File: src/rtl/snake_pkg.sv
`default_nettype none
// +--------------------------------------------------------------------------+
// | snake_pkg : direction/game-state encodings shared by scheduler and FSM    |
// | Rev 1.0                                                                   |
// +--------------------------------------------------------------------------+
package snake_pkg;

   localparam logic [1:0] DIR_UP    = 2'd0;
   localparam logic [1:0] DIR_DOWN  = 2'd1;
   localparam logic [1:0] DIR_LEFT  = 2'd2;
   localparam logic [1:0] DIR_RIGHT = 2'd3;

   localparam logic [1:0] GS_RUNNING = 2'b00;
   localparam logic [1:0] GS_DIE     = 2'b01;
   localparam logic [1:0] GS_INITIAL = 2'b10;

   localparam logic [1:0] S_IDLE = 2'd0;
   localparam logic [1:0] S_WAIT = 2'd1;
   localparam logic [1:0] S_REQ  = 2'd2;

   function automatic logic [1:0] opposite(input logic [1:0] d);
      return {d[1], ~d[0]};
   endfunction

endpackage
`default_nettype wire

File: src/rtl/dir_queue.sv
`default_nettype none
// +--------------------------------------------------------------------------+
// | dir_queue : 2-entry FIFO of pending headings with flush and tail peek     |
// | Rev 1.0                                                                   |
// +--------------------------------------------------------------------------+
module dir_queue (
   input  logic       clk,
   input  logic       rst,
   input  logic       flush,
   input  logic       push,
   input  logic [1:0] push_dir,
   input  logic       pop,
   output logic [1:0] head,
   output logic [1:0] tail,
   output logic [1:0] count
);

   logic [1:0] r_slot0;
   logic [1:0] r_slot1;
   logic [1:0] r_count;

   always_ff @(posedge clk or negedge rst) begin
      if (!rst) begin
         r_slot0 <= 2'd0;
         r_slot1 <= 2'd0;
         r_count <= 2'd0;
      end else if (flush) begin
         r_count <= 2'd0;
      end else begin
         case ({push, pop})
            2'b10: begin
               if (r_count == 2'd0) begin
                  r_slot0 <= push_dir;
                  r_count <= 2'd1;
               end else if (r_count == 2'd1) begin
                  r_slot1 <= push_dir;
                  r_count <= 2'd2;
               end
            end
            2'b01: begin
               if (r_count != 2'd0) begin
                  r_slot0 <= r_slot1;
                  r_count <= r_count - 2'd1;
               end
            end
            2'b11: begin
               // Pop of an empty queue is a no-op, so the push still lands
               if (r_count == 2'd2) begin
                  r_slot0 <= r_slot1;
                  r_slot1 <= push_dir;
               end else begin
                  r_slot0 <= push_dir;
                  r_count <= 2'd1;
               end
            end
            default: ;
         endcase
      end
   end

   assign head  = r_slot0;
   assign tail  = (r_count == 2'd2) ? r_slot1 : r_slot0;
   assign count = r_count;

endmodule
`default_nettype wire

File: src/rtl/snake_step_scheduler.sv
`default_nettype none
// +--------------------------------------------------------------------------+
// | snake_step_scheduler : paces snake steps, queues turns, tracks growth     |
// | Rev 1.0                                                                   |
// +--------------------------------------------------------------------------+
module snake_step_scheduler
   import snake_pkg::*;
#(
   parameter int BASE_PERIOD    = 25_000_000,
   parameter int PERIOD_DEC     = 2_500_000,
   parameter int MAX_LEVEL      = 7,
   parameter int FOOD_PER_LEVEL = 4
) (
   input  logic       clk,
   input  logic       rst,
   input  logic [1:0] game_state,
   input  logic       up,
   input  logic       down,
   input  logic       left,
   input  logic       right,
   input  logic       food_eaten,
   input  logic       step_ack,
   output logic       step_req,
   output logic [1:0] dir,
   output logic       grow,
   output logic [2:0] speed_level
);

   localparam int CNT_W  = $clog2(BASE_PERIOD + 1);
   localparam int FOOD_W = $clog2(FOOD_PER_LEVEL + 1);

   function automatic logic [CNT_W-1:0] period_for(input logic [2:0] lvl);
      logic [31:0] dec;
      dec = {29'd0, lvl} * 32'(PERIOD_DEC);
      if (dec >= 32'(BASE_PERIOD)) return CNT_W'(1);
      return CNT_W'(32'(BASE_PERIOD) - dec);
   endfunction

   logic [1:0]        r_state;
   logic [1:0]        w_next_state;
   logic [CNT_W-1:0]  r_cnt;
   logic [CNT_W-1:0]  r_period;
   logic [1:0]        r_dir;
   logic              r_grow;
   logic [2:0]        r_grow_pend;
   logic [FOOD_W-1:0] r_food_cnt;
   logic [2:0]        r_level;

   logic       w_running, w_die, w_key_en;
   logic       w_key_valid;
   logic [1:0] w_key;
   logic [1:0] w_ref;
   logic       w_push, w_pop, w_step, w_ack, w_food, w_dec;
   logic [1:0] q_head, q_tail, q_count;

   assign w_running = (game_state == GS_RUNNING);
   assign w_die     = game_state[0];
   assign w_key_en  = w_running || (game_state == GS_INITIAL);

   always_comb begin
      w_key_valid = up | down | left | right;
      w_key       = DIR_RIGHT;
      if (up)        w_key = DIR_UP;
      else if (down) w_key = DIR_DOWN;
      else if (left) w_key = DIR_LEFT;
   end

   // New keys are judged against the last heading that will actually be taken
   assign w_ref  = (q_count != 2'd0) ? q_tail : r_dir;
   assign w_push = w_key_en && w_key_valid && (w_key != w_ref) &&
                   (w_key != opposite(w_ref)) && (q_count != 2'd2);
   assign w_step = w_running && (r_state == S_WAIT) &&
                   (r_cnt == r_period - CNT_W'(1));
   assign w_pop  = w_step && (q_count != 2'd0);
   assign w_ack  = w_running && (r_state == S_REQ) && step_ack;
   assign w_food = w_running && food_eaten;
   assign w_dec  = w_ack && r_grow;

   dir_queue u_dir_queue (
      .clk      (clk),
      .rst      (rst),
      .flush    (w_die),
      .push     (w_push),
      .push_dir (w_key),
      .pop      (w_pop),
      .head     (q_head),
      .tail     (q_tail),
      .count    (q_count)
   );

   always_ff @(posedge clk or negedge rst) begin
      if (!rst) r_state <= S_IDLE;
      else      r_state <= w_next_state;
   end

   always_comb begin
      w_next_state = r_state;
      if (!w_running) begin
         w_next_state = S_IDLE;
      end else begin
         case (r_state)
            S_IDLE:  w_next_state = S_WAIT;
            S_WAIT:  if (w_step) w_next_state = S_REQ;
            S_REQ:   if (step_ack) w_next_state = S_WAIT;
            default: w_next_state = S_IDLE;
         endcase
      end
   end

   always_comb begin
      step_req    = (r_state == S_REQ);
      dir         = r_dir;
      grow        = r_grow;
      speed_level = r_level;
   end

   always_ff @(posedge clk or negedge rst) begin
      if (!rst) begin
         r_cnt       <= '0;
         r_period    <= CNT_W'(BASE_PERIOD);
         r_dir       <= DIR_RIGHT;
         r_grow      <= 1'b0;
         r_grow_pend <= 3'd0;
         r_food_cnt  <= '0;
         r_level     <= 3'd0;
      end else begin
         if (!w_running || r_state == S_IDLE)
            r_cnt <= '0;
         else if (r_state == S_WAIT)
            r_cnt <= w_step ? '0 : r_cnt + CNT_W'(1);

         // Period tracks the level only between steps, never mid-countdown
         if (r_state == S_IDLE || w_ack)
            r_period <= period_for(r_level);

         if (w_die)      r_dir <= DIR_RIGHT;
         else if (w_pop) r_dir <= q_head;

         if (!w_running || w_ack) r_grow <= 1'b0;
         else if (w_step)         r_grow <= (r_grow_pend != 3'd0);

         if (w_die)
            r_grow_pend <= 3'd0;
         else if (w_food && !w_dec && r_grow_pend != 3'd7)
            r_grow_pend <= r_grow_pend + 3'd1;
         else if (!w_food && w_dec)
            r_grow_pend <= r_grow_pend - 3'd1;

         if (w_die) begin
            r_food_cnt <= '0;
            r_level    <= 3'd0;
         end else if (w_food) begin
            if (r_food_cnt == FOOD_W'(FOOD_PER_LEVEL - 1)) begin
               r_food_cnt <= '0;
               if (r_level != 3'(MAX_LEVEL)) r_level <= r_level + 3'd1;
            end else begin
               r_food_cnt <= r_food_cnt + FOOD_W'(1);
            end
         end
      end
   end

endmodule
`default_nettype wire

File: config.mk
export PLATFORM = ihp-sg13g2
export DESIGN_NAME = snake_step_scheduler
export DESIGN_NICKNAME = d
export VERILOG_FILES = /design/src/rtl/snake_pkg.sv /design/src/rtl/dir_queue.sv /design/src/rtl/snake_step_scheduler.sv
export SDC_FILE = /design/constraint.sdc
export NUM_CORES = 1
export LEC_CHECK = 0
export BUFFER_PORTS_ARGS = -buffer_cell sg13g2_buf_2
export CORE_ASPECT_RATIO = 1.4
export CORE_MARGIN = 25
export CORE_UTILIZATION = 60
export DETAILED_ROUTE_END_ITERATION = 6
export GPL_TIMING_DRIVEN = 0
export PLACE_DENSITY = 0.8
export SETUP_SLACK_MARGIN = 0.3
export SYNTH_ARGS = -nofsm -noshare
export SYNTH_HDL_FRONTEND = slang
export SYNTH_SLANG_ARGS = --single-unit
File: constraint.sdc
create_clock -name clk -period 2.3 [get_ports clk]
set_clock_uncertainty 0.1 [all_clocks]
set_input_delay 0.23 -clock clk [delete_from_list [all_inputs] [get_ports clk]]
set_output_delay 0.23 -clock clk [all_outputs]
set_load 0.01 [all_outputs]
Yosys cells after proc, flatten, opt, wreduce, memory -nomap -nowiden

Index checks and enable logic that the tools add are counted.

Input port bits: 10
Logic and storage cells: 136
Register bits: 70

Muxes and demuxes: 44
$lt $le $gt $ge: 1
Reductions and logical operators: 41
$mul: 1
Add/subtract/negate cells: 8
Equal/unequal tests: 25
Bitwise operators: 5

Operators by type and width:

| operator                 | number |
|---|---|
| $mux W25                 | 5 |
| $mux W2                  | 20 |
| $mux W3                  | 10 |
| $add A25 B1 Y25 const B  | 1 |
| $eq A25 B25 Y1           | 1 |
| $ge A25 B25 Y1 const B   | 1 |
| $sub A25 B1 Y25 const B  | 1 |
| $sub A25 B25 Y25 const A | 1 |
| $mul A3 B17 Y20 const B  | 1 |
| $pmux W2 S3              | 3 |
| $reduce_bool A2 Y1       | 8 |
| $ne A3 B3 Y1 const B     | 5 |
| $logic_and A1 B1 Y1      | 14 |
| $eq A2 B2 Y1 const B     | 5 |
| $add A3 B1 Y3 const B    | 3 |
| $reduce_bool A3 Y1       | 3 |
| $ne A2 B1 Y1 const B     | 4 |
| $reduce_and A4 Y1        | 2 |
| $eq A2 B1 Y1 const B     | 3 |
| $logic_not A2 Y1         | 3 |
| $mux W1                  | 5 |
| $reduce_and A5 Y1        | 1 |
| $logic_or A1 B1 Y1       | 4 |
| $ne A2 B2 Y1             | 2 |
| 13 further kinds         | 19 |

Depth between registers and ports, before layout

Gate-level depths: netlist of the first run.

Depth after elaboration: 10
Gate-level depth with buffers: 12
Mapped depth without buffers: 8

By module

From an unflattened synthesis of the first run, not the netlist that was laid out.

Cells, all modules: 476
Area, all modules: 7,411.6 µm²

By module, submodules not included:

| module               | area each (µm²) | cells an instance | instances |
|---|---|---|---|
| snake_step_scheduler | 6,760.2         | 441               | 1 |
| dir_queue            | 651.3           | 35                | 1 |

Least setup slack after synthesis of the first run

Ideal clock, no wire load.

Path kind: reg2reg
Start point: reg r_period[10]
End point: reg u_dir_queue.r_slot1[0]
Stages on the path, launching flop included: 11
Setup slack: 0.451 ns
Arrival time: 1.627 ns
Data required time: 2.078 ns
Library setup time: 0.122 ns
Buffers on the path: 2
Path through: dfrbpq_1 > buf_8 > nand3b_1 > nor4_2 > nand4_1 > a221oi_1 > nand4_1 > or2_2 > buf_4 > nand3_1 > mux2_1

Longest elaborated chain between the ends: 7
Elaborated cells between the ends (all ways): 12
Those cells by class: 1 x add/sub; 6 x eq/ne; 1 x mux; 4 x reduce/logical

Ends and longest elaborated chain:

| element                                               | RTL line                    | text |
|---|---|---|
| start, declared                                       | snake_step_scheduler.sv:42  | `logic [CNT_W-1:0] r_period;` |
| start signal, assigned                                | snake_step_scheduler.sv:120 | `r_period <= CNT_W'(BASE_PERIOD);` |
| start signal, assigned                                | snake_step_scheduler.sv:134 | `r_period <= period_for(r_level);` |
| $sub A25 B1 Y25 *                                     | snake_step_scheduler.sv:73  | `(r_cnt == r_period - CNT_W'(1));` |
| $eq A25 B25 Y1 *                                      | snake_step_scheduler.sv:73  |  |
| $logic_and A1 B1 Y1 *                                 | snake_step_scheduler.sv:72  | `assign w_step = w_running && (r_state == S_WAIT) &&` |
| $logic_and A1 B1 Y1 *                                 | snake_step_scheduler.sv:74  | `assign w_pop = w_step && (q_count != 2'd0);` |
| $eq A2 B2 Y1                                          | dir_queue.sv:30             | `case ({push, pop})` |
| $ne A2 B1 Y1 (no source line) (tied with other cells) | -                           |  |
| $reduce_and A5 Y1 (no source line)                    | -                           |  |
| end signal, assigned                                  | dir_queue.sv:36             | `r_slot1 <= push_dir;` |
| end signal, assigned                                  | dir_queue.sv:50             | `r_slot1 <= push_dir;` |
| end, declared                                         | dir_queue.sv:19             | `logic [1:0] r_slot1;` |

Mark *: on every way between the ends. The rest lies on a longest branch, timed or not.
A chain may end at the register's enable or synchronous reset.

Worst setup path in the final report of the first run

Start point: reg r_period[7]
End point: reg u_dir_queue.r_slot1[1]

The elaborated chain is that of the path after synthesis.

==> out/qor.csv, run 1 <==
stage,metric,value,unit
outcome,status,"complete, but fails checks",
outcome,violations,fanout limit,
grt,antenna_found_initial,0,
grt,grt_pass1_wl,21.8,mm
logic_synthesis,synth_top_area_share,0.426,
critical_path,reg2reg_depth,12,
clock_tree,clockBufferDepth,2,
critical_path,critPathLaunchType,flop,
clock_tree,clock_sink_count,60,
sta,final-max-slew-violation-count,0,
clock_tree,cts_tree,done,
route,vias,3626,
logic_synthesis,postSynthAreaPerCell,14.8,um2
placed_design,dpl_cell_area,0.00721,mm2
critical_path,crit_arrival,2.10,ns
route,wl_per_cell,24.6,um
clock_tree,cts_buffers,17,
grt,grt_max_degree,17,
clock_tree,clk_pin_slew_worst_paths,0.03,ns
logic_synthesis,yosys.area.top_type,dfrbpq_1,
logic_synthesis,synthTopCellsByArea,"dfrbpq_1 (43%), nor3_1 (5.0%), nor2_1 (4.8%)",
cells_and_area,syn2layout_area_growth,15.4,%
placed_design,dp_cells,506,
logic_synthesis,ys_warn_count,1,
sta,setup_viol,0,
job,drv_cap,0,
cells_and_area,post_route_cells_drive_above_1_share,0.111,
logic_synthesis,netlist_instances,467,
grt,grt_remaining_overflow,0,
logic_synthesis,synth_area,0.00690,mm2
critical_path,critPathKind,reg -> reg,
sta,period_minus_slack,1.98,ns
critical_path,rrSetupSlack,0.32,ns
cells_and_area,final_cells,548,
power_and_ir_drop,power.density,312,mW/mm2
sta,fin_ws,0.316,ns
route,dr.pass1.iters,5,
logic_synthesis,synthMuxAreaShare,0.0289,
critical_path,critPathRequiredTime,2.41,ns
sta,tightest_slew,0.350,ns
placed_design,place_ws,0.0512,ns
sta,max-slew-margin-rel,0.860,
logic_synthesis,synth_compound_area_frac,0.103,
placed_design,port_buffers,15,
grt,track_usage,0.0778,
critical_path,startpoint,r_period[7]$_DFFE_PN0P_,
cells_and_area,nets,556,
clock_tree,worstSkewPairLatency,0.33,ns
sta,clock.fmax,504,MHz
critical_path,end_kind,flop,
clock_tree,cts_max_level,4,
floorplan,core.rowCount,33,
logic_synthesis,yosysUniqueCellTypes,32,
sta,drv_fanout,1,
route,ant_nets,0,
critical_path,worstSetupEndpoint,u_dir_queue.r_slot1[1]$_DFFE_PN0P_,
worst_hold_path,hp-class,in -> reg,
critical_path,critPathMaxFanout,7,
logic_synthesis,synth.yosys.seq_area_share,0.426,
clock_tree,clock-root-buffer,buf_4,
logic_synthesis,synth-seq-cells,60,
sta,rsz0062_at_grt,yes,
logic_synthesis,synth_comb_area_leader,simple AND/OR/NAND/NOR gates,
floorplan,initial_core_util,0.617,
cells_and_area,fin_area,0.00797,mm2
sta,min_period_over_period,0.863,
floorplan,ios,17,
floorplan,die_x,141,um
floorplan,design.core.area,0.0112,mm2
floorplan,die_h,177,um
logic_synthesis,synthSimpleGateAreaFrac,0.295,
critical_path,r2r-start,r_period[7]$_DFFE_PN0P_,
power_and_ir_drop,power,2.49,mW
route,drt_wl_total,13.5,mm
route,viasPerCell,6.62,
sta,hold_viol,0,
logic_synthesis,synth-xor-area-share,0.0799,
sta,setup_tns,0,ns
floorplan,taps,0,
cells_and_area,diodes,0,
grt,grt_pass1_vias,3470,
placed_design,dp_hpwl,10.3,mm
power_and_ir_drop,ir_drop,3.28,mV
floorplan,dieArea,0.0249,mm2
placed_design,gp_congestion,0.497,
power_and_ir_drop,power.leakage,246,nW
route,drc,0,
critical_path,r2r-end,u_dir_queue.r_slot1[1]$_DFFE_PN0P_,
logic_synthesis,syn-num-nets,477,
route,drt_iter0_drc,285,
## synth_stat cells
master,number
nor2_1,46
buf_8,1
nand2_1,29
nand3b_1,5
and2_1,10
or2_2,2
nor4_1,9
a221oi_1,5
and3_1,3
buf_1,35
buf_4,3
o21ai_1,24
or3_1,3
a21oi_1,29
nand3_1,22
nor2b_1,11
a21o_1,10
dfrbpq_1,60
a22oi_1,3
nand4_1,19
buf_2,1
and4_1,4
nor3_2,1
nor3_1,38
or4_1,3
xnor2_1,21
mux2_1,11
or2_1,7
xor2_1,17
nand2b_1,10
nor4_2,1
inv_1,24
## metrics by stage
step | hold slack [ns] | util
after global routing | 0.0444 | 0.712
after CTS | 0.0412 | 0.689
after floorplan | 0.171 | -
after global placement | 0.186 | 0.629
after detailed placement | 0.210 | 0.644
final | 0.0556 | 0.712
## per-layer routing
layer	vias to the layer above	GRT usage	routed length, um
Metal5	-	0	0
Metal4	0	0.0116	1150
Metal3	177	0.0996	4860
Metal2	1638	0.216	7490
Metal1	1811	-	-
## placed cells by master, fill, tap and decap left out, drive strengths merged
cell type	count
a21o	10
inv	28
nand2	29
nand2b	10
xor2	17
or3	3
a221oi	5
and4	4
a21oi	29
xnor2	21
and3	3
nor4	10
dfrbpq	60
or2	9
nand3	22
mux2	11
nor2	46
nand4	19
or4	3
dlygate4sd3	1
nor3	39
nor2b	11
buf	116
and2	10
a22oi	3
nand3b	5
o21ai	24
## cell families after synthesis
group	count (synthesis)
and+or+nand+nor	223
AOI/OAI and AO/OA	71
buffers and inverters	64
DFF	60
xor gates and xnor gates	38
muxes	11
## sequential cells by signal, indices dropped and copies added, names as in the netlist
| name | flops |
|---|---|
| r_grow_pend | 3 |
| grow | 1 |
| r_cnt | 25 |
| speed_level | 3 |
| u_dir_queue.head | 2 |
| r_state | 2 |
| r_period | 15 |
| dir | 2 |
| r_food_cnt | 3 |
| u_dir_queue.r_slot1 | 2 |
| u_dir_queue.count | 2 |
## area by class of cell
cell class,instances,area (um2)
multi-input combinational,343,3550
fill,538,3230
sequential,60,2950
timing repair buffer,60,550
clock buffer,17,392
buffer,40,377
inverter,24,131
clock inverter,4,21.8
## worst max-delay path, stage by stage, from the launching register on
cell,delay (ns)
dfrbpq_2,0.19
buf_8,0.08
or2_1,0.12
nor4_2,0.15
buf_2,0.13
nand4_1,0.16
a221oi_1,0.19
nand4_1,0.14
buf_4,0.11
or2_2,0.13
buf_8,0.09
nand3_1,0.09
mux2_1,0.18
## where the power goes
group          switching [mW]  internal [mW]
logic                  0.0992         0.0730
clock network           0.294          0.528
registers              0.0205           1.47
## worst min path at each step
stage | end | start | slack, ns | cells after the start
2_1_floorplan | r_cnt[2]$_DFFE_PN0P_ | r_cnt[2]$_DFFE_PN0P_ | 0.17 | 2
3_3_place_gp | r_cnt[2]$_DFFE_PN0P_ | r_cnt[2]$_DFFE_PN0P_ | 0.19 | 2
3_5_place_dp | r_cnt[2]$_DFFE_PN0P_ | r_cnt[2]$_DFFE_PN0P_ | 0.21 | 2
4_1_cts | r_food_cnt[0]$_DFFE_PN0P_ | game_state[1] | 0.04 | 4
5_1_grt | u_dir_queue.r_slot1[0]$_DFFE_PN0P_ | up | 0.04 | 3
6_report | r_food_cnt[0]$_DFFE_PN0P_ | game_state[1] | 0.06 | 4
## timing repair
action,in CTS,in global routing
setup buffers,7,13
hold buffers,1,0
endpoints found under the hold margin,1,0
gates resized for setup,4,22
setup endpoints to repair,28,25
pin swaps,4,9
(Power assumes the default switching activity.)
==> run 2: changes to the inputs <==
--- a/config.mk
+++ b/config.mk
@@ -8,10 +8,9 @@
 export BUFFER_PORTS_ARGS = -buffer_cell sg13g2_buf_2
 export CORE_ASPECT_RATIO = 1.4
 export CORE_MARGIN = 25
-export CORE_UTILIZATION = 60
+export CORE_UTILIZATION = 35
 export DETAILED_ROUTE_END_ITERATION = 6
 export GPL_TIMING_DRIVEN = 0
-export PLACE_DENSITY = 0.8
 export SETUP_SLACK_MARGIN = 0.3
 export SYNTH_ARGS = -nofsm -noshare
 export SYNTH_HDL_FRONTEND = slang
==> constraint.sdc (replaced) <==
create_clock -name clk -period 2.3 [get_ports clk]
set_clock_uncertainty 0.1 [all_clocks]
set_input_delay 0.23 -clock clk [delete_from_list [all_inputs] [get_ports clk]]
set_output_delay 0.23 -clock clk [all_outputs]
set_load 0.1 [all_outputs]
==> run 2 against run 1 <==
Compared with the run above:
- the flow still finishes with violations (fanout limit)
- global-route usage shrank 2.6 points
- die area rose by 47%
- fmax up 2.6%
- sequential power hardly changed
- combinational power decreased by 2%
- sequential cell count unchanged
- critical path depth unchanged
- design area up 3.8%
- core utilization down 28 points
- hold slack worse by 0.023 ns
- power is 24% higher
- sequential share of layout area is 1.4 points lower
- critical path type unchanged
- largest cell class unchanged
- largest power group unchanged
==> out/qor.csv, run 2 (synthesized netlist as in run 1, its figures left out) <==
stage,metric,value,unit,change
outcome,status,"complete, but fails checks",,unchanged
outcome,violations,fanout limit,,unchanged
power_and_ir_drop,power,3.10,mW,was 2.49 mW
floorplan,dieArea,0.0365,mm2,was 0.0249 mm2
critical_path,path_cells,buf_8 -> nand3b_1 -> nor4_2 -> buf_2 -> nand4_1 -> a221oi_1 -> nand4_1 -> buf_4 -> or2_2 -> buf_8 -> nand3_1 -> mux2_1,,was buf_8 -> or2_1 -> nor4_2 -> buf_2 -> nand4_1 -> a221oi_1 -> nand4_1 -> buf_4 -> or2_2 -> buf_8 -> nand3_1 -> mux2_1
sta,rsz0062_at_grt,yes,,unchanged
clock_tree,worstSkewPairLatency,0.30,ns,was 0.33 ns
sta,final-max-slew-violation-count,0,,unchanged
placed_design,place_ws,0.0112,ns,was 0.0512 ns
clock_tree,clock_sink_count,60,,unchanged
power_and_ir_drop,power.density,374,mW/mm2,was 312 mW/mm2
critical_path,critPathLaunchType,flop,,unchanged
sta,hold_ws,0.0329,ns,was 0.0556 ns
sta,min_period_over_period,0.841,,was 0.863
floorplan,initial_core_util,0.360,,was 0.617
critical_path,critPathRequiredTime,2.38,ns,was 2.41 ns
grt,use_metal2,0.143,,was 0.216
placed_design,port_buffers,15,,unchanged
cells_and_area,diodes,0,,unchanged
sta,setup_tns,0,ns,unchanged
clock_tree,holdBufCountCts,0,,was 1
critical_path,crit_arrival,2.01,ns,was 2.10 ns
power_and_ir_drop,power.leakage,728,nW,was 246 nW
cells_and_area,largestRegisters,"r_cnt x25, r_period x15",,unchanged
sta,period_minus_slack,1.93,ns,was 1.98 ns
grt,grt_remaining_overflow,0,,unchanged
cells_and_area,regMostFlops,r_cnt,,unchanged
clock_tree,cts_tree,done,,unchanged
cells_and_area,num-fill-cells,1174,,was 538
sta,fin_ws,0.365,ns,was 0.316 ns
grt,grtUsagemetal3,0.0694,,was 0.0996
grt,top_usage_layer,Metal2,,unchanged
cells_and_area,syn2layout_area_growth,19.8,%,was 15.4%
sta,hold_viol,0,,unchanged
grt,grt_max_degree,17,,unchanged
power_and_ir_drop,ir_drop,4.04,mV,was 3.28 mV
route,drc,0,,unchanged
worst_hold_path,hp-class,in -> reg,,unchanged
sta,setup_viol,0,,unchanged
job,drv_cap,0,,unchanged
cells_and_area,final_common_cell,buf_1,,unchanged
cells_and_area,nets,555,,was 556
grt,grt_pass1_wl,21.5,mm,was 21.8 mm
route,drt_wl_total,13.4,mm,was 13.5 mm
floorplan,die_h,216,um,was 177 um
grt,grt_pass1_vias,3403,,was 3470
floorplan,design.core.area,0.0192,mm2,was 0.0112 mm2
clock_tree,clock-root-buffer,buf_8,,was buf_4
critical_path,cp_slowest_cell,a221oi_1,,was dfrbpq_2
placed_design,dp_hpwl,10.3,mm,about the same
cells_and_area,final_util,0.431,,was 0.712
cells_and_area,largest_reg_flops,25,,unchanged
critical_path,critPathMaxFanout,7,,unchanged
clock_tree,cts_buffers,17,,unchanged
grt,use_metal4,0.00133,,was 0.0116
route,drt_iter0_drc,292,,was 285
sta,drv_fanout,1,,unchanged
sta,tightest_slew,0.337,ns,was 0.350 ns
route,ant_nets,0,,unchanged
critical_path,max_stage_delay,0.19,ns,about the same
route,dr.pass1.iters,4,,was 5
grt,track_usage,0.0514,,was 0.0778
floorplan,core.rowCount,43,,was 33
sta,max-slew-margin-rel,0.866,,was 0.860
clock_tree,clk_pin_slew_worst_paths,0.03,ns,about the same
cells_and_area,post_route_cells_drive_above_1_share,0.104,,was 0.111
floorplan,ios,17,,unchanged
route,vias,3546,,was 3626
floorplan,die_x,169,um,was 141 um
route,wl_per_cell,24.6,um,about the same
cells_and_area,layout_common_cells,"buf_1 (70), dfrbpq_1 (57), nor2_1 (46), nor3_1 (37), a21oi_1 (29)",,"was buf_1 (70), dfrbpq_1 (56), nor2_1 (46), nor3_1 (36), a21oi_1 (29)"
clock_tree,cts_max_level,4,,unchanged
route,viasPerCell,6.48,,was 6.62
clock_tree,clockBufferDepth,2,,unchanged
critical_path,critPathKind,reg -> reg,,unchanged
floorplan,taps,0,,unchanged
sta,clock.fmax,517,MHz,was 504 MHz
grt,antenna_found_initial,0,,unchanged
placed_design,gp_congestion,0.478,,was 0.497
critical_path,end_kind,flop,,unchanged
==> run 2: timing repair <==
item                                    CTS  global route
gates resized for setup                   8            12
pin swaps                                 5            11
endpoints found under the setup margin   30            25
setup buffers                            10            11
==> run 2: layout make-up <==
class / instances / area, um2 / area share
Multi-Input combinational cell: 343 / 3530 / 0.427
Sequential cell: 60 / 2940 / 0.356
Clock buffer: 17 / 749 / 0.0906
Timing Repair Buffer: 59 / 519 / 0.0627
Buffer: 40 / 376 / 0.0454
Inverter: 24 / 131 / 0.0158
Clock inverter: 4 / 21.8 / 0.00263
==> run 2: critical path: cells and delay by family (launching register included) <==
family | cells | cell delay [ns]
AND/OR/NAND/NOR | 6 | 0.77
buffers and inverters | 4 | 0.40
AO/OA/AOI/OAI | 1 | 0.19
flip-flops | 1 | 0.18
multiplexers | 1 | 0.17
==> run 2: layer usage <==
metal / wire (um) / share of wire
Metal2: 7760 / 0.58
Metal3: 4980 / 0.37
Metal4: 681 / 0.051
Metal5: 6 / 0.00045
==> run 2: stage by stage <==
stage	instances	instance area, um2
2_1_floorplan	467	6900
3_3_place_gp	482	7040
3_5_place_dp	505	7210
4_1_cts	536	8090
5_1_grt	547	8270
6_report	547	8270
==> run 2: worst paths after layout <==
kind                            cells after the start                                 end                     start  slack (ns)
worst max register to register                     12  u_dir_queue.r_slot1[1]$_DFFE_PN0P_  r_period[10]$_DFFE_PN0P_        0.37
worst min-delay path                                2              r_state[1]$_DFFE_PN0P_                  step_ack        0.03
max in group asynchronous                           4                  dir[0]$_DFFE_PN1P_                       rst        1.28
worst min register to register                      2                r_cnt[2]$_DFFE_PN0P_      r_cnt[2]$_DFFE_PN0P_        0.20
worst max-delay path                               12  u_dir_queue.r_slot1[1]$_DFFE_PN0P_  r_period[10]$_DFFE_PN0P_        0.37
min in group asynchronous                           2    u_dir_queue.count[0]$_DFFE_PN0P_                       rst        0.25
==> run 2: where the power goes <==
part | switching (mW) | internal (mW)
clock | 0.388 | 1.04
combinational | 0.0973 | 0.0702
sequential | 0.0211 | 1.47
total | 0.506 | 2.59
==> run 3: changes to the inputs <==
==> constraint.sdc (replaced) <==
create_clock -name clk -period 1.65 [get_ports clk]
set_clock_uncertainty 0.1 [all_clocks]
set_input_delay 0.165 -clock clk [delete_from_list [all_inputs] [get_ports clk]]
set_output_delay 0.165 -clock clk [all_outputs]
set_load 0.1 [all_outputs]
==> run 3 against run 2 <==
Compared with the run above:
- the run ends with fanout limit, setup timing unresolved
- cell count increased by 3.8%
- sequential cell count unchanged
- first-iteration DRC count increased by 1.7%
- combinational power increased by 64%
- design area increased by 7.3%
- sequential share of layout area decreased by 2.3 points
- fmax decreased by 1.1%
- setup slack got worse by 0.67 ns
- critical path type unchanged
- critical endpoint is now u_dir_queue.count[0]$_DFFE_PN0P_
- largest cell class unchanged
- largest power group unchanged
==> out/qor.csv, run 3 (synthesized netlist as in run 1, its figures left out) <==
stage,metric,value,unit,change
cells_and_area,fin_area,0.00887,mm2,was 0.00827 mm2
route,drt_iter0_drc,297,,was 292
floorplan,die_x,169,um,unchanged
worst_hold_path,worst_hold_startpoint,up,,was step_ack
placed_design,port_buffers,15,,unchanged
critical_path,critPathLaunchType,flop,,unchanged
sta,drv_fanout,1,,unchanged
outcome,violations,"fanout limit, setup timing",,was fanout limit
critical_path,reg2reg_depth,14,,was 12
cells_and_area,regMostFlops,r_cnt,,unchanged
power_and_ir_drop,power.density,492,mW/mm2,was 374 mW/mm2
placed_design,dp_cells,506,,was 505
placed_design,dp_hpwl,10.4,mm,was 10.3 mm
floorplan,taps,0,,unchanged
critical_path,rrSetupSlack,-0.31,ns,was 0.37 ns
route,route.metal4.wl,1.03,mm,was 681 um
sta,max-slew-margin-rel,0.877,,was 0.866
placed_design,dpl_cell_area,0.00736,mm2,was 0.00721 mm2
clock_tree,cts_max_level,4,,unchanged
floorplan,die_h,216,um,unchanged
floorplan,ios,17,,unchanged
power_and_ir_drop,power.leakage,699,nW,was 728 nW
critical_path,crit_arrival,2.03,ns,was 2.01 ns
sta,rsz0062_at_grt,yes,,unchanged
critical_path,critPathRequiredTime,1.72,ns,was 2.38 ns
route,drt_wl_total,14.3,mm,was 13.4 mm
route,viasPerCell,6.45,,was 6.48
cells_and_area,diodes,0,,unchanged
grt,antenna_found_initial,0,,unchanged
placed_design,place_ws,-0.624,ns,was 0.0112 ns
cells_and_area,nets,576,,was 555
sta,tightest_slew,0.309,ns,was 0.337 ns
sta,setup_viol,31,,was 0
cells_and_area,num-fill-cells,1141,,was 1174
job,drv_cap,0,,unchanged
clock_tree,worstSkewPairLatency,0.29,ns,was 0.30 ns
outcome,status,"complete, but fails checks",,unchanged
route,vias,3661,,was 3546
floorplan,core.rowCount,43,,unchanged
route,ant_nets,0,,unchanged
sta,period_minus_slack,1.96,ns,was 1.93 ns
placed_design,gp_congestion,0.475,,was 0.478
power_and_ir_drop,power,4.37,mW,was 3.10 mW
route,wl_metal3,5.40,mm,was 4.98 mm
cells_and_area,layout_common_cells,"buf_1 (72), dfrbpq_1 (53), nor2_1 (41)",,"was buf_1 (70), dfrbpq_1 (57), nor2_1 (46), nor3_1 (37), a21oi_1 (29)"
route,wl_per_cell,25.2,um,was 24.6 um
grt,grt_pass1_vias,3513,,was 3403
cells_and_area,post_route_cells_drive_above_1_share,0.194,,was 0.104
cells_and_area,largestRegisters,"r_cnt x25, r_period x15",,unchanged
critical_path,end_kind,flop,,unchanged
cells_and_area,syn2layout_area_growth,28.5,%,was 19.8%
grt,grt_pass1_wl,22.8,mm,was 21.5 mm
worst_hold_path,hp-class,in -> reg,,unchanged
cells_and_area,ff_latch_area,0.00295,mm2,was 0.00294 mm2
clock_tree,clock_sink_count,60,,unchanged
sta,final-max-slew-violation-count,0,,unchanged
critical_path,critPathKind,reg -> reg,,unchanged
clock_tree,clock-root-buffer,buf_8,,unchanged
cells_and_area,final_cells,568,,was 547
worst_hold_path,whs_path_depth,3,,was 2
floorplan,design.core.area,0.0192,mm2,unchanged
sta,clock.fmax,511,MHz,was 517 MHz
critical_path,r2r-end,u_dir_queue.count[0]$_DFFE_PN0P_,,was u_dir_queue.r_slot1[1]$_DFFE_PN0P_
cells_and_area,multi_input_comb_area,0.00375,mm2,was 0.00353 mm2
cells_and_area,final_common_cell,buf_1,,unchanged
clock_tree,cts_buffers,17,,unchanged
floorplan,initial_core_util,0.360,,unchanged
cells_and_area,largest_reg_flops,25,,unchanged
clock_tree,cts_tree,done,,unchanged
grt,grt_remaining_overflow,0,,unchanged
power_and_ir_drop,ir_drop,6.90,mV,was 4.04 mV
sta,fin_ws,-0.307,ns,was 0.365 ns
route,dr.pass1.iters,4,,unchanged
route,drc,0,,unchanged
worst_hold_path,min_to,u_dir_queue.r_slot1[1]$_DFFE_PN0P_,,was r_state[1]$_DFFE_PN0P_
clock_tree,clockBufferDepth,2,,unchanged
sta,min_period_over_period,1.19,,was 0.841
grt,track_usage,0.0547,,was 0.0514
floorplan,dieArea,0.0365,mm2,unchanged
critical_path,r2r-start,r_period[7]$_DFFE_PN0P_,,was r_period[10]$_DFFE_PN0P_
critical_path,critPathMaxFanout,7,,unchanged
route,wl_metal2,7.90,mm,was 7.76 mm
sta,hold_viol,0,,unchanged
clock_tree,clk_pin_slew_worst_paths,0.03,ns,about the same
grt,grt_max_degree,17,,unchanged
## run 3: worst max-delay path, stage by stage (launching register included)
cell      delay (ns)
dfrbpq_2        0.18
buf_8           0.07
or2_1           0.13
buf_1           0.08
buf_1           0.06
buf_1           0.06
nor3_1          0.10
a22oi_1         0.11
a21oi_1         0.10
nand4_1         0.29
or2_2           0.22
buf_8           0.09
buf_1           0.07
mux2_1          0.13
o21ai_1         0.04
## run 3: layout make-up
cell class,count,share of cell area
clock inverter,4,0.00245
timing repair buffer,80,0.0957
sequential,60,0.333
buffer,40,0.0468
multi-input combinational,343,0.423
clock buffer,17,0.0845
inverter,24,0.0149
## run 3: worst max-delay path by stage
| stage | from | to | slack, ns |
|---|---|---|---|
| after floorplan | r_period[7]$_DFFE_PN0P_ | u_dir_queue.r_slot1[0]$_DFFE_PN0P_ | -0.13 |
| after global placement | r_period[6]$_DFFE_PN1P_ | u_dir_queue.r_slot1[0]$_DFFE_PN0P_ | -0.42 |
| after detailed placement | r_period[6]$_DFFE_PN1P_ | r_cnt[7]$_DFFE_PN0P_ | -0.62 |
| after CTS | r_period[17]$_DFFE_PN0P_ | u_dir_queue.r_slot1[1]$_DFFE_PN0P_ | -0.26 |
| after global routing | r_period[7]$_DFFE_PN0P_ | r_state[0]$_DFFE_PN0P_ | -0.45 |
| final | r_period[7]$_DFFE_PN0P_ | u_dir_queue.count[0]$_DFFE_PN0P_ | -0.31 |
## run 3: stage by stage
| step | hold slack [ns] | utilization | setup TNS, ns |
|---|---|---|---|
| 3_5_place_dp | 0.201 | 0.383 | -16.68 |
| 5_1_grt | 0.0237 | 0.462 | -11.71 |
| 6_report | 0.0374 | 0.462 | -7.86 |
| 2_1_floorplan | 0.146 | - | -0.638 |
| 4_1_cts | 0.0116 | 0.454 | -5.43 |
| 3_3_place_gp | 0.185 | 0.374 | -8.59 |
## run 3: report_power, final
| group | switching, mW | internal (mW) |
|---|---|---|
| sequential | 0.0332 | 2.06 |
| combinational | 0.148 | 0.127 |
| clock | 0.549 | 1.45 |
## run 3: timing repair
action | in CTS | in global routing
gates resized for setup | 41 | 20
endpoints found under the setup margin | 34 | 40
endpoints found under the hold margin | 7 | 0
pin swaps | 22 | 9
cloned | 0 | 0
setup buffers | 28 | 10
hold buffers | 3 | 0
## run 3: per-layer routing
metal | vias to the layer above | share of wire | GRT usage
Metal1 | 1863 | - | -
Metal2 | 1660 | 0.55 | 0.149
Metal3 | 138 | 0.38 | 0.0733
Metal4 | 0 | 0.072 | 0.00482
Metal5 | - | 0 | 0
